--- src/rtl/lif_neuron_array.sv ---
// Array of N_CH leaky integrate-and-fire neurons with shared configuration,
// a global saturating spike counter and a membrane observation mux.
// Each channel integrates its input current on step strobes. It fires when the
// saturated membrane sum reaches the threshold. After firing it stays silent for
// a programmable number of steps.
module lif_neuron_array #(
  parameter int N_CH     = 4,
  parameter int IN_W     = 8,
  parameter int MEM_W    = 10,
  parameter int REFRAC_W = 3,
  parameter int CNT_W    = 16,
  localparam int SEL_W   = (N_CH > 1) ? $clog2(N_CH) : 1
) (
  input  logic                   clk,
  input  logic                   reset,
  input  logic                   step,
  input  logic [N_CH*IN_W-1:0]   in_flat,
  input  logic [MEM_W-1:0]       threshold,
  input  logic [2:0]             leak_shift,
  input  logic [REFRAC_W-1:0]    refrac_period,
  input  logic                   sub_mode,
  input  logic                   count_clr,
  input  logic [SEL_W-1:0]       mem_sel,
  output logic [N_CH-1:0]        spike,
  output logic                   spike_any,
  output logic [CNT_W-1:0]       spike_count,
  output logic [MEM_W-1:0]       mem_out
);

  localparam int POP_W = $clog2(N_CH + 1);
  localparam int SEL_N = 2 ** SEL_W;

  logic [N_CH-1:0]       spike_d;
  logic [N_CH-1:0]       spike_q;
  logic                  spike_any_q;
  logic [CNT_W-1:0]      count_q;
  logic [CNT_W-1:0]      count_d;
  logic [CNT_W:0]        count_sum;
  logic [POP_W-1:0]      pop;
  logic [N_CH*MEM_W-1:0] mem_flat;

  for (genvar gi = 0; gi < N_CH; gi++) begin : g_ch
    logic [MEM_W-1:0]    mem_q;
    logic [MEM_W-1:0]    mem_d;
    logic [REFRAC_W-1:0] refrac_q;
    logic [REFRAC_W-1:0] refrac_d;
    logic                spike_k_d;
    logic [IN_W-1:0]     in_k;
    logic [MEM_W-1:0]    leaked;
    logic [MEM_W:0]      sum_raw;
    logic [MEM_W-1:0]    sum_sat;

    assign in_k    = in_flat[gi*IN_W +: IN_W];
    // leak_shift = 0 removes the whole membrane (mem - mem = 0)
    assign leaked  = mem_q - (mem_q >> leak_shift);
    // One extra bit catches the overflow so the sum can clamp instead of wrapping
    assign sum_raw = {1'b0, leaked} + {{(MEM_W + 1 - IN_W){1'b0}}, in_k};
    assign sum_sat = sum_raw[MEM_W] ? {MEM_W{1'b1}} : sum_raw[MEM_W-1:0];

    // Next-state for one channel: refractory countdown, integrate, or fire
    always_comb begin
      mem_d     = mem_q;
      refrac_d  = refrac_q;
      spike_k_d = 1'b0;
      if (step) begin
        if (refrac_q != '0) begin
          refrac_d = refrac_q - REFRAC_W'(1);
        end else if (sum_sat >= threshold) begin
          spike_k_d = 1'b1;
          refrac_d  = refrac_period;
          mem_d     = sub_mode ? (sum_sat - threshold) : '0;
        end else begin
          mem_d = sum_sat;
        end
      end
    end

    // Channel state registers
    always_ff @(posedge clk) begin
      if (reset) begin
        mem_q    <= '0;
        refrac_q <= '0;
      end else begin
        mem_q    <= mem_d;
        refrac_q <= refrac_d;
      end
    end

    assign spike_d[gi]                 = spike_k_d;
    assign mem_flat[gi*MEM_W +: MEM_W] = mem_q;
  end

  // Number of channels firing on this edge
  always_comb begin
    pop = '0;
    for (int i = 0; i < N_CH; i++) begin
      pop = pop + POP_W'(spike_d[i]);
    end
  end

  // Counter adds the new spikes and clamps at all-ones; clear wins over counting
  assign count_sum = {1'b0, count_q} + (CNT_W + 1)'(pop);
  assign count_d   = count_clr ? '0 :
                     (count_sum[CNT_W] ? {CNT_W{1'b1}} : count_sum[CNT_W-1:0]);

  // Spike outputs and global counter registers
  always_ff @(posedge clk) begin
    if (reset) begin
      spike_q     <= '0;
      spike_any_q <= 1'b0;
      count_q     <= '0;
    end else begin
      spike_q     <= spike_d;
      spike_any_q <= |spike_d;
      count_q     <= count_d;
    end
  end

  // Observation mux; select codes beyond the last channel read as zero
  logic [SEL_N-1:0][MEM_W-1:0] mem_pad;
  for (genvar gi = 0; gi < SEL_N; gi++) begin : g_pad
    if (gi < N_CH) begin : g_used
      assign mem_pad[gi] = mem_flat[gi*MEM_W +: MEM_W];
    end else begin : g_unused
      assign mem_pad[gi] = '0;
    end
  end

  assign mem_out     = mem_pad[mem_sel];
  assign spike       = spike_q;
  assign spike_any   = spike_any_q;
  assign spike_count = count_q;

endmodule

--- config.mk ---
export PLATFORM = asap7
export DESIGN_NAME = lif_neuron_array
export DESIGN_NICKNAME = d
export VERILOG_FILES = /design/src/rtl/lif_neuron_array.sv
export SDC_FILE = /design/constraint.sdc
export NUM_CORES = 1
export LEC_CHECK = 0
export BUFFER_PORTS_ARGS = -buffer_cell BUFx2_ASAP7_75t_R
export CELL_PAD_IN_SITES_DETAIL_PLACEMENT = 1
export CELL_PAD_IN_SITES_GLOBAL_PLACEMENT = 1
export CORE_ASPECT_RATIO = 0.6
export CORE_UTILIZATION = 28
export CORNER = BC
export CTS_CLUSTER_SIZE = 8
export DETAILED_ROUTE_END_ITERATION = 10
export PLACE_DENSITY_LB_ADDON = 0.1
export SLEW_MARGIN = 20
export SYNTH_ARGS = -nofsm -noshare
export SYNTH_HDL_FRONTEND = slang
export SYNTH_SLANG_ARGS = --single-unit
--- constraint.sdc ---
# times in ps, capacitances in fF
create_clock -name clk -period 2140 [get_ports clk]
set_input_delay 214 -clock clk [delete_from_list [all_inputs] [get_ports clk]]
set_output_delay 214 -clock clk [all_outputs]
set_load 2 [all_outputs]
==> results.toml, run 1 <==
[global_route]
grt_pass1_vias = 12510
grt_overflow = 0
grt_max_degree = 74
grt_usage = 0.09107
grt_pass1_wl_um = 7976

[setup_path]
slowest_stage = "INVx1"
path_depth = 41
worst-setup-path-type = "input pin to flip-flop"
rrSetupSlack_ps = 1065
worstSetupStartpoint = "leak_shift[1]"
critPathMaxFanout = 38
critPathTopFamily = "adder cells"
rr_startpoint = "g_ch[2].mem_q[7]"
endpoint = "spike_count[3]"
path_buf_inv = 7
ff2ff_path_depth = 40
arrival_ps = 1383
crit_path_start_kind = "input pin"
worst_setup_path_end_kind = "flip-flop"
slowest_delay_ps = 97
r2r-end = "spike_count[3]"
required_ps = 2176

[flow_run]
timing.max_cap.violations = 0

[yosys]
ys_ff_latch = 73
synth_nets = 1573
syn_area_um2 = 170.5
synth_warnings = 1
synth.distinct_cells = 44
post_synth.cell_area_avg_um2 = 0.1149
netlist_instances = 1484
ys_seq_area_frac = 0.1248

[cts]
clkSinkCount = 73
cts_hold_buf = 0
cts_resized = 0
htreeDepth = 3
path_clk_slew_ps = 15
clockBufferDepth = 2
cts_tree = "done"
clk_latency_ps = 44
cts_buffers = 9
cts_setup_buffers = 0
cts-root-buf = "BUFx8"

[detailed_routing]
m3RoutedLength_um = 2296
drc = 0
vias = 14320
routed_wl_um = 5559
wl_m2_um = 2896
firstDrtPassIters = 4
wl_m4_um = 299
viasPerCell = 8.518
antenna_left = 0
drt_iter0_markers = 327
routedWlPerCell_um = 3.307

[placed_design]
gp_congestion = 0.5718
numPortBuffers = 85
place_hpwl_um = 4410
dp_slack_ps = 755.0

[timing]
setup_viol = 0
tightest_slew_ps = 221.9
final.setup_skew_ps = 3.583
rsz0062_at_grt = "false"
drv_slew = 0
fin_crit_ps = 1347
finalSetupTns_ps = 0
finalWorstSetupSlack_ps = 793.2
min_period_over_period = 0.6293
hold_viol = 0
slew_headroom = 0.3065
fmax_mhz = 742.5

[final_layout]
area_delta_synth_final_pct = 4.600
fin_nets = 1589
final_common_cell = "INVx1"
diodes = 0
layout_common_cells = "INVx1, AO21x1, NAND2x1"
final_layout_size_suffix_gt1_frac = 0.4166
fill_cells = 3424

[die]
num_io_pins = 86
die_w_um = 33.86
start_util = 0.2837
die-area_um2 = 714.9
rows = 70
core_um2 = 601.1
die_h_um = 21.12

[status]
status = "completed"

[worst_hold_path]
hold_path_class = "flip-flop to flip-flop"
==> Yosys cell counts <==
master / instances / area [µm²]
INVx1: 161 / 7.042
AO21x1: 114 / 9.973
NAND2x1: 111 / 9.710
OA211x2: 105 / 12.25
XNOR2x2: 93 / 14.92
OA21x2: 87 / 8.879
AND2x2: 83 / 7.261
NOR2x1: 74 / 6.474
DFFHQNx1: 73 / 21.29
BUFx2: 71 / 5.176
OR3x1: 61 / 5.336
MAJx2: 53 / 6.955
AND3x1: 51 / 4.461
OAI21x1: 45 / 5.249
OR2x2: 37 / 3.237
FAx1: 34 / 6.940
AOI21x1: 25 / 2.916
AOI211x1: 19 / 3.324
AO221x1: 18 / 2.624
XOR2x2: 18 / 2.887
OA31x2: 16 / 3.499
AO32x1: 14 / 1.633
OR4x1: 12 / 1.225
AOI221x1: 11 / 2.245
AO22x1: 10 / 1.312
AOI22x1: 10 / 1.458
NAND3x1: 10 / 1.604
NOR3x1: 10 / 1.604
AO211x2: 9 / 2.100
AO31x2: 9 / 2.100
BUFx3: 8 / 0.6998
AND4x1: 7 / 0.7144
OA22x2: 5 / 0.7290
AO33x2: 4 / 0.5832
OR5x1: 3 / 0.3499
AND5x1: 2 / 0.2333
BUFx4f: 2 / 0.2333
BUFx6f: 2 / 0.2916
OAI22x1: 2 / 0.2916
AO21x2: 1 / 0.1021
INVx2: 1 / 0.05832
OA221x2: 1 / 0.2333
OA33x2: 1 / 0.1458
XNOR2x1: 1 / 0.1750
==> cell type report <==
class	instances	area, µm²	share of cell area
Multi-Input combinational cell	1166	135.7	0.7610
Sequential cell	73	21.29	0.1193
Inverter	162	7.100	0.03981
Timing Repair Buffer	88	6.517	0.03654
Tap cell	176	5.132	0.02877
Clock buffer	10	2.012	0.01128
Clock inverter	6	0.5832	0.003270
==> worst min path at each step <==
stage | from | endpoint | slack [ps] | depth (start not counted)
after floorplan | spike_count[15] | spike_count[15] | 38 | 1
after global placement | spike_count[15] | spike_count[15] | 40 | 1
after detailed placement | spike_count[15] | spike_count[15] | 40 | 1
after CTS | spike_count[15] | spike_count[15] | 40 | 1
after global routing | spike_count[15] | spike_count[15] | 41 | 1
final | spike_count[15] | spike_count[15] | 40 | 1
==> sequential cells by signal, indices dropped and copies added, names as in the netlist <==
name           flops
g_ch.mem_q        40
spike_count       16
g_ch.refrac_q     12
spike              4
spike_any          1
==> cells by family after synthesis <==
group,after synthesis,synth area share
AOI/OAI and AO/OA,506,0.3615
xor gates and xnor gates,112,0.1054
adders and majority gates,87,0.08149
buffers and inverters,245,0.07918
DFF,73,0.1248
and+or+nand+nor,461,0.2475
==> per-stage QoR <==
step	area, µm²	cells	hold slack [ps]	utilization
2_1_floorplan	170.5	1484	37.61	-
3_3_place_gp	175.8	1665	39.57	0.2924
3_5_place_dp	175.8	1665	39.85	0.2924
4_1_cts	178.4	1681	40.20	0.2967
5_1_grt	178.4	1681	41.20	0.2967
6_report	178.4	1681	39.68	0.2967
==> metal layers <==
layer,GRT usage,up-vias,share of wire
M4,0.01507,78,0.054
M3,0.1534,608,0.41
M1,-,5205,-
M6,0,0,0
M2,0.2656,8427,0.52
M5,0.01079,0,0.012
M7,0,-,0
Power of run 1 is not shown: default switching activity piles up to over one toggle a cycle in this logic, so the estimate is an artifact.
==> inputs of run 2 (changes only) <==
--- a/config.mk
+++ b/config.mk
@@ -5,6 +5,7 @@
 export SDC_FILE = /design/constraint.sdc
 export NUM_CORES = 1
 export LEC_CHECK = 0
+export ABC_AREA = 1
 export BUFFER_PORTS_ARGS = -buffer_cell BUFx2_ASAP7_75t_R
 export CELL_PAD_IN_SITES_DETAIL_PLACEMENT = 1
 export CELL_PAD_IN_SITES_GLOBAL_PLACEMENT = 1
==> constraint.sdc (replaced) <==
# times in ps, capacitances in fF
create_clock -name clk -period 1342 [get_ports clk]
set_input_delay 134.2 -clock clk [delete_from_list [all_inputs] [get_ports clk]]
set_output_delay 134.2 -clock clk [all_outputs]
set_load 2 [all_outputs]
==> results.toml, run 2 <==
[final_layout]
fin_area_um2 = 200.2
fin_nets = 1954
final_common_cell = "INVx1"
layout_common_cells = "INVx1, NAND2x1, AOI21x1"
area_delta_synth_final_pct = 4.055
largest_register_ffs = 40
regMostFlops = "g_ch.mem_q"
final_layout_size_suffix_gt1_frac = 0.2258
diodes = 0
fill_cells = 4022

[yosys]
synth_common_cells = "INVx1, NAND2x1, AOI21x1, NOR2x1, OAI21x1"
ys_ff_latch = 73
synth.distinct_cells = 38
netlist_instances = 1842
synth_nets = 1931
synth.area.top_cells = "AOI21x1, DFFHQNx1, NAND2x1, OAI21x1, NOR2x1"
synthArstFlopShare = 0
ys_seq_area_frac = 0.1107
yosysTopAreaCellShare = 0.1255
ys.flop_type = "DFFHQNx1"
synthMostInstantiatedCell = "INVx1"
syn_area_um2 = 192.4
post_synth.cell_area_avg_um2 = 0.1044
synth_warnings = 1
synth_area_leader_cell = "AOI21x1"

[global_route]
grtUsagem3 = 0.1421
grtUsagem2 = 0.2559
grt_usage = 0.08964
grt_overflow = 0
busiest_layer = "M2"
grt_pass1_vias = 14160
use_m4 = 0.03275
grt_pass1_wl_um = 8685
grt_max_degree = 71

[setup_path]
worstSetupStartpoint = "leak_shift[0]"
required_ps = 1386
worst-setup-path-type = "input pin to flip-flop"
path_buf_inv = 7
arrival_ps = 1112
critPathTopFamily = "simple AND/OR/NAND/NOR gates"
slowest_stage = "AOI21x1"
rr_startpoint = "g_ch[1].mem_q[5]"
critPathMaxFanout = 70
crit_path_start_kind = "input pin"
slowest_delay_ps = 58
rrSetupSlack_ps = 421
worst_setup_path_end_kind = "flip-flop"

[detailed_routing]
vias = 15020
viasPerCell = 7.310
drc = 0
routedWlPerCell_um = 2.890
antenna_left = 0
firstDrtPassIters = 4
routed_wl_um = 5939
drt_iter0_markers = 203

[placed_design]
placed_area_um2 = 197.5
numPortBuffers = 85
gp_congestion = 0.5774
place_hpwl_um = 4965

[worst_hold_path]
hold_path_class = "flip-flop to flip-flop"
holdCritStartpoint = "g_ch[0].refrac_q[2]"

[timing]
rsz0062_at_grt = "false"
hold_viol = 0
drv_slew = 0
final.setup_skew_ps = 5.586
fin_crit_ps = 1068
tightest_slew_ps = 268.0
fmax_mhz = 936.5
min_period_over_period = 0.7957
finalSetupTns_ps = 0
slew_headroom = 0.1625
setup_viol = 0

[cts]
cts_tree = "done"
cts_resized = 0
cts_buffers = 9
cts-root-buf = "BUFx8"
cts_hold_buf = 0
path_clk_slew_ps = 15
clk_latency_ps = 48
clockBufferDepth = 2
htreeDepth = 3
cts_setup_buffers = 0
clkSinkCount = 73

[die]
num_io_pins = 86
start_util = 0.2848
die-area_um2 = 799.2
die_w_um = 35.84
rows = 74
die_h_um = 22.30
core_um2 = 675.4

[flow_run]
timing.max_cap.violations = 0

[status]
status = "completed"
## run 2: worst register-to-register path, delay by kind of cell, from the launching register on
family | cells | stage delay, ps
AO/OA/AOI/OAI | 11 | 247
adder cells (fa/ha/maj) | 6 | 152
AND/OR/NAND/NOR | 18 | 361
flip-flops | 1 | 64
buffers and inverters | 5 | 94
## run 2: cell families after synthesis
group,count (synthesis),share of synthesized area
XOR/XNOR,91,0.07587
buffers and inverters,382,0.1066
AO/OA/AOI/OAI,594,0.3344
AND/OR/NAND/NOR,653,0.3261
flip-flops,73,0.1107
adder cells (fa/ha/maj),49,0.04631
## run 2: routing by layer
metal | wire, µm | share of wire | vias to the layer above
M1 | - | - | 5851
M5 | 74 | 0.012 | 0
M4 | 456 | 0.077 | 86
M2 | 3120 | 0.53 | 8572
M3 | 2287 | 0.39 | 513
M7 | 0 | 0 | -
M6 | 0 | 0 | 0
## run 2: final timing paths
check                                            to  cells past startpoint
worst max-delay path                 spike_count[1]                     40
worst min-delay path            g_ch[0].refrac_q[2]                      2
worst max register to register       spike_count[1]                     40
worst min register to register  g_ch[0].refrac_q[2]                      2
## run 2: final cells by class
cell class | count | area (µm²) | area share
Clock buffer | 10 | 2.012 | 0.01005
Inverter | 304 | 13.49 | 0.06738
Sequential cell | 73 | 21.29 | 0.1064
Multi-Input combinational cell | 1387 | 150.6 | 0.7522
Timing Repair Buffer | 90 | 6.751 | 0.03373
Tap cell | 186 | 5.424 | 0.02710
Clock inverter | 5 | 0.6415 | 0.003205
## run 2: stage by stage
step	util	hold slack, ps	cells	setup slack (ps)
3_5_place_dp	0.2924	48.46	2040	264.5
5_1_grt	0.2963	50.84	2055	252.4
6_report	0.2963	48.67	2055	274.1
3_3_place_gp	0.2924	48.26	2040	270.0
4_1_cts	0.2963	48.94	2055	323.1
2_1_floorplan	-	46.30	1842	372.4
Power of run 2 is left out for the same reason.
==> inputs of run 3 (changes only) <==
--- a/config.mk
+++ b/config.mk
@@ -5,7 +5,7 @@
 export SDC_FILE = /design/constraint.sdc
 export NUM_CORES = 1
 export LEC_CHECK = 0
-export ABC_AREA = 1
+export ABC_AREA = 0
 export BUFFER_PORTS_ARGS = -buffer_cell BUFx2_ASAP7_75t_R
 export CELL_PAD_IN_SITES_DETAIL_PLACEMENT = 1
 export CELL_PAD_IN_SITES_GLOBAL_PLACEMENT = 1
==> constraint.sdc (replaced) <==
# times in ps, capacitances in fF
create_clock -name clk -period 1040 [get_ports clk]
set_input_delay 104 -clock clk [delete_from_list [all_inputs] [get_ports clk]]
set_output_delay 104 -clock clk [all_outputs]
set_load 2 [all_outputs]
==> results.toml, run 3 (same netlist as run 1, synthesis figures left out) <==
[status]
status = "completed"

[timing]
hold_viol = 0
setup_viol = 0
fin_crit_ps = 989.3
final.setup_skew_ps = 3.228
min_period_over_period = 0.9513
fmax_mhz = 1011
drv_slew = 0
slew_headroom = 0.2827
finalSetupTns_ps = 0
rsz0062_at_grt = "false"
tightest_slew_ps = 229.6

[die]
die_w_um = 33.86
core_um2 = 601.1
num_io_pins = 86
rows = 70
start_util = 0.2837
die-area_um2 = 714.9
die_h_um = 21.12

[final_layout]
final_common_cell = "INVx1"
diodes = 0
final_layout_size_suffix_gt1_frac = 0.4299
area_delta_synth_final_pct = 6.790
fin_nets = 1624
regMostFlops = "g_ch.mem_q"
largest_register_ffs = 40
stdcell_count = 1716
layout_common_cells = "INVx1, AO21x1, NAND2x1"

[detailed_routing]
viasPerCell = 8.431
drt_iter0_markers = 323
vias = 14470
routed_wl_um = 5624
firstDrtPassIters = 4
drc = 0
antenna_left = 0
routedWlPerCell_um = 3.277

[placed_design]
numPortBuffers = 85
gp_congestion = 0.5724
dpl.cell_count = 1700
place_hpwl_um = 4492

[cts]
clockBufferDepth = 2
htreeDepth = 3
clkSinkCount = 73
cts_resized = 0
clk_latency_ps = 44
cts-root-buf = "BUFx8"
cts_tree = "done"
cts_setup_buffers = 0
path_clk_slew_ps = 14
cts_hold_buf = 0
cts_buffers = 9

[setup_path]
critPathMaxFanout = 18
crit_path_start_kind = "input pin"
required_ps = 1074
endpoint = "spike_count[5]"
rr_startpoint = "g_ch[2].mem_q[7]"
worst-setup-path-type = "input pin to flip-flop"
slowest_stage = "FAx1"
slowest_delay_ps = 59
worst_setup_path_end_kind = "flip-flop"
worstSetupStartpoint = "leak_shift[0]"
rrSetupSlack_ps = 89
arrival_ps = 1024
r2r-end = "spike_count[5]"
ff2ff_path_depth = 41

[flow_run]
timing.max_cap.violations = 0

[global_route]
grt_max_degree = 41
grt_overflow = 0
grt_pass1_vias = 12530
grt_usage = 0.09240
grt_pass1_wl_um = 8028

[worst_hold_path]
whs_path_depth = 1
hold_path_class = "flip-flop to flip-flop"
==> run 3: worst min path at each step <==
stage	start	to
2_1_floorplan	spike_count[15]	spike_count[15]
3_3_place_gp	spike_count[15]	spike_count[15]
3_5_place_dp	spike_count[15]	spike_count[15]
4_1_cts	spike_count[15]	spike_count[15]
5_1_grt	spike_count[15]	spike_count[15]
6_report	spike_count[15]	spike_count[15]
==> run 3: stage by stage <==
step / hold slack, ps / worst slack [ps] / util / cell area (µm²)
after floorplan: 37.61 / 19.21 / - / 170.5
after global placement: 39.22 / 9.259 / 0.2982 / 179.2
after detailed placement: 39.89 / 8.110 / 0.2982 / 179.2
after CTS: 40.22 / 59.59 / 0.3029 / 182.1
after global routing: 41.19 / 24.22 / 0.3029 / 182.1
final: 40.20 / 50.68 / 0.3029 / 182.1
==> run 3: per-layer routing <==
metal / share of wire / global-route usage / wire length (µm)
M2: 0.52 / 0.2682 / 2898
M3: 0.40 / 0.1513 / 2271
M4: 0.068 / 0.02381 / 385
M5: 0.012 / 0.009454 / 68
M6: 0 / 0 / 0
M7: 0 / 0 / 0
==> run 3: area by class of cell <==
type | instances | area, µm²
Tap cell | 176 | 5.132
Inverter | 162 | 7.100
Sequential cell | 73 | 21.29
Clock buffer | 14 | 2.712
Fill cell | 3414 | 419.0
Clock inverter | 2 | 0.1458
Timing Repair Buffer | 123 | 9.987
Multi-Input combinational cell | 1166 | 135.7
==> run 3: worst max-delay path: cells and delay by family <==
kind | cells | cell delay, ps
AND/OR/NAND/NOR | 13 | 227
adder cells (fa/ha/maj) | 14 | 367
buffers and inverters | 8 | 147
AO/OA/AOI/OAI | 8 | 158
Power of run 3 is left out for the same reason.
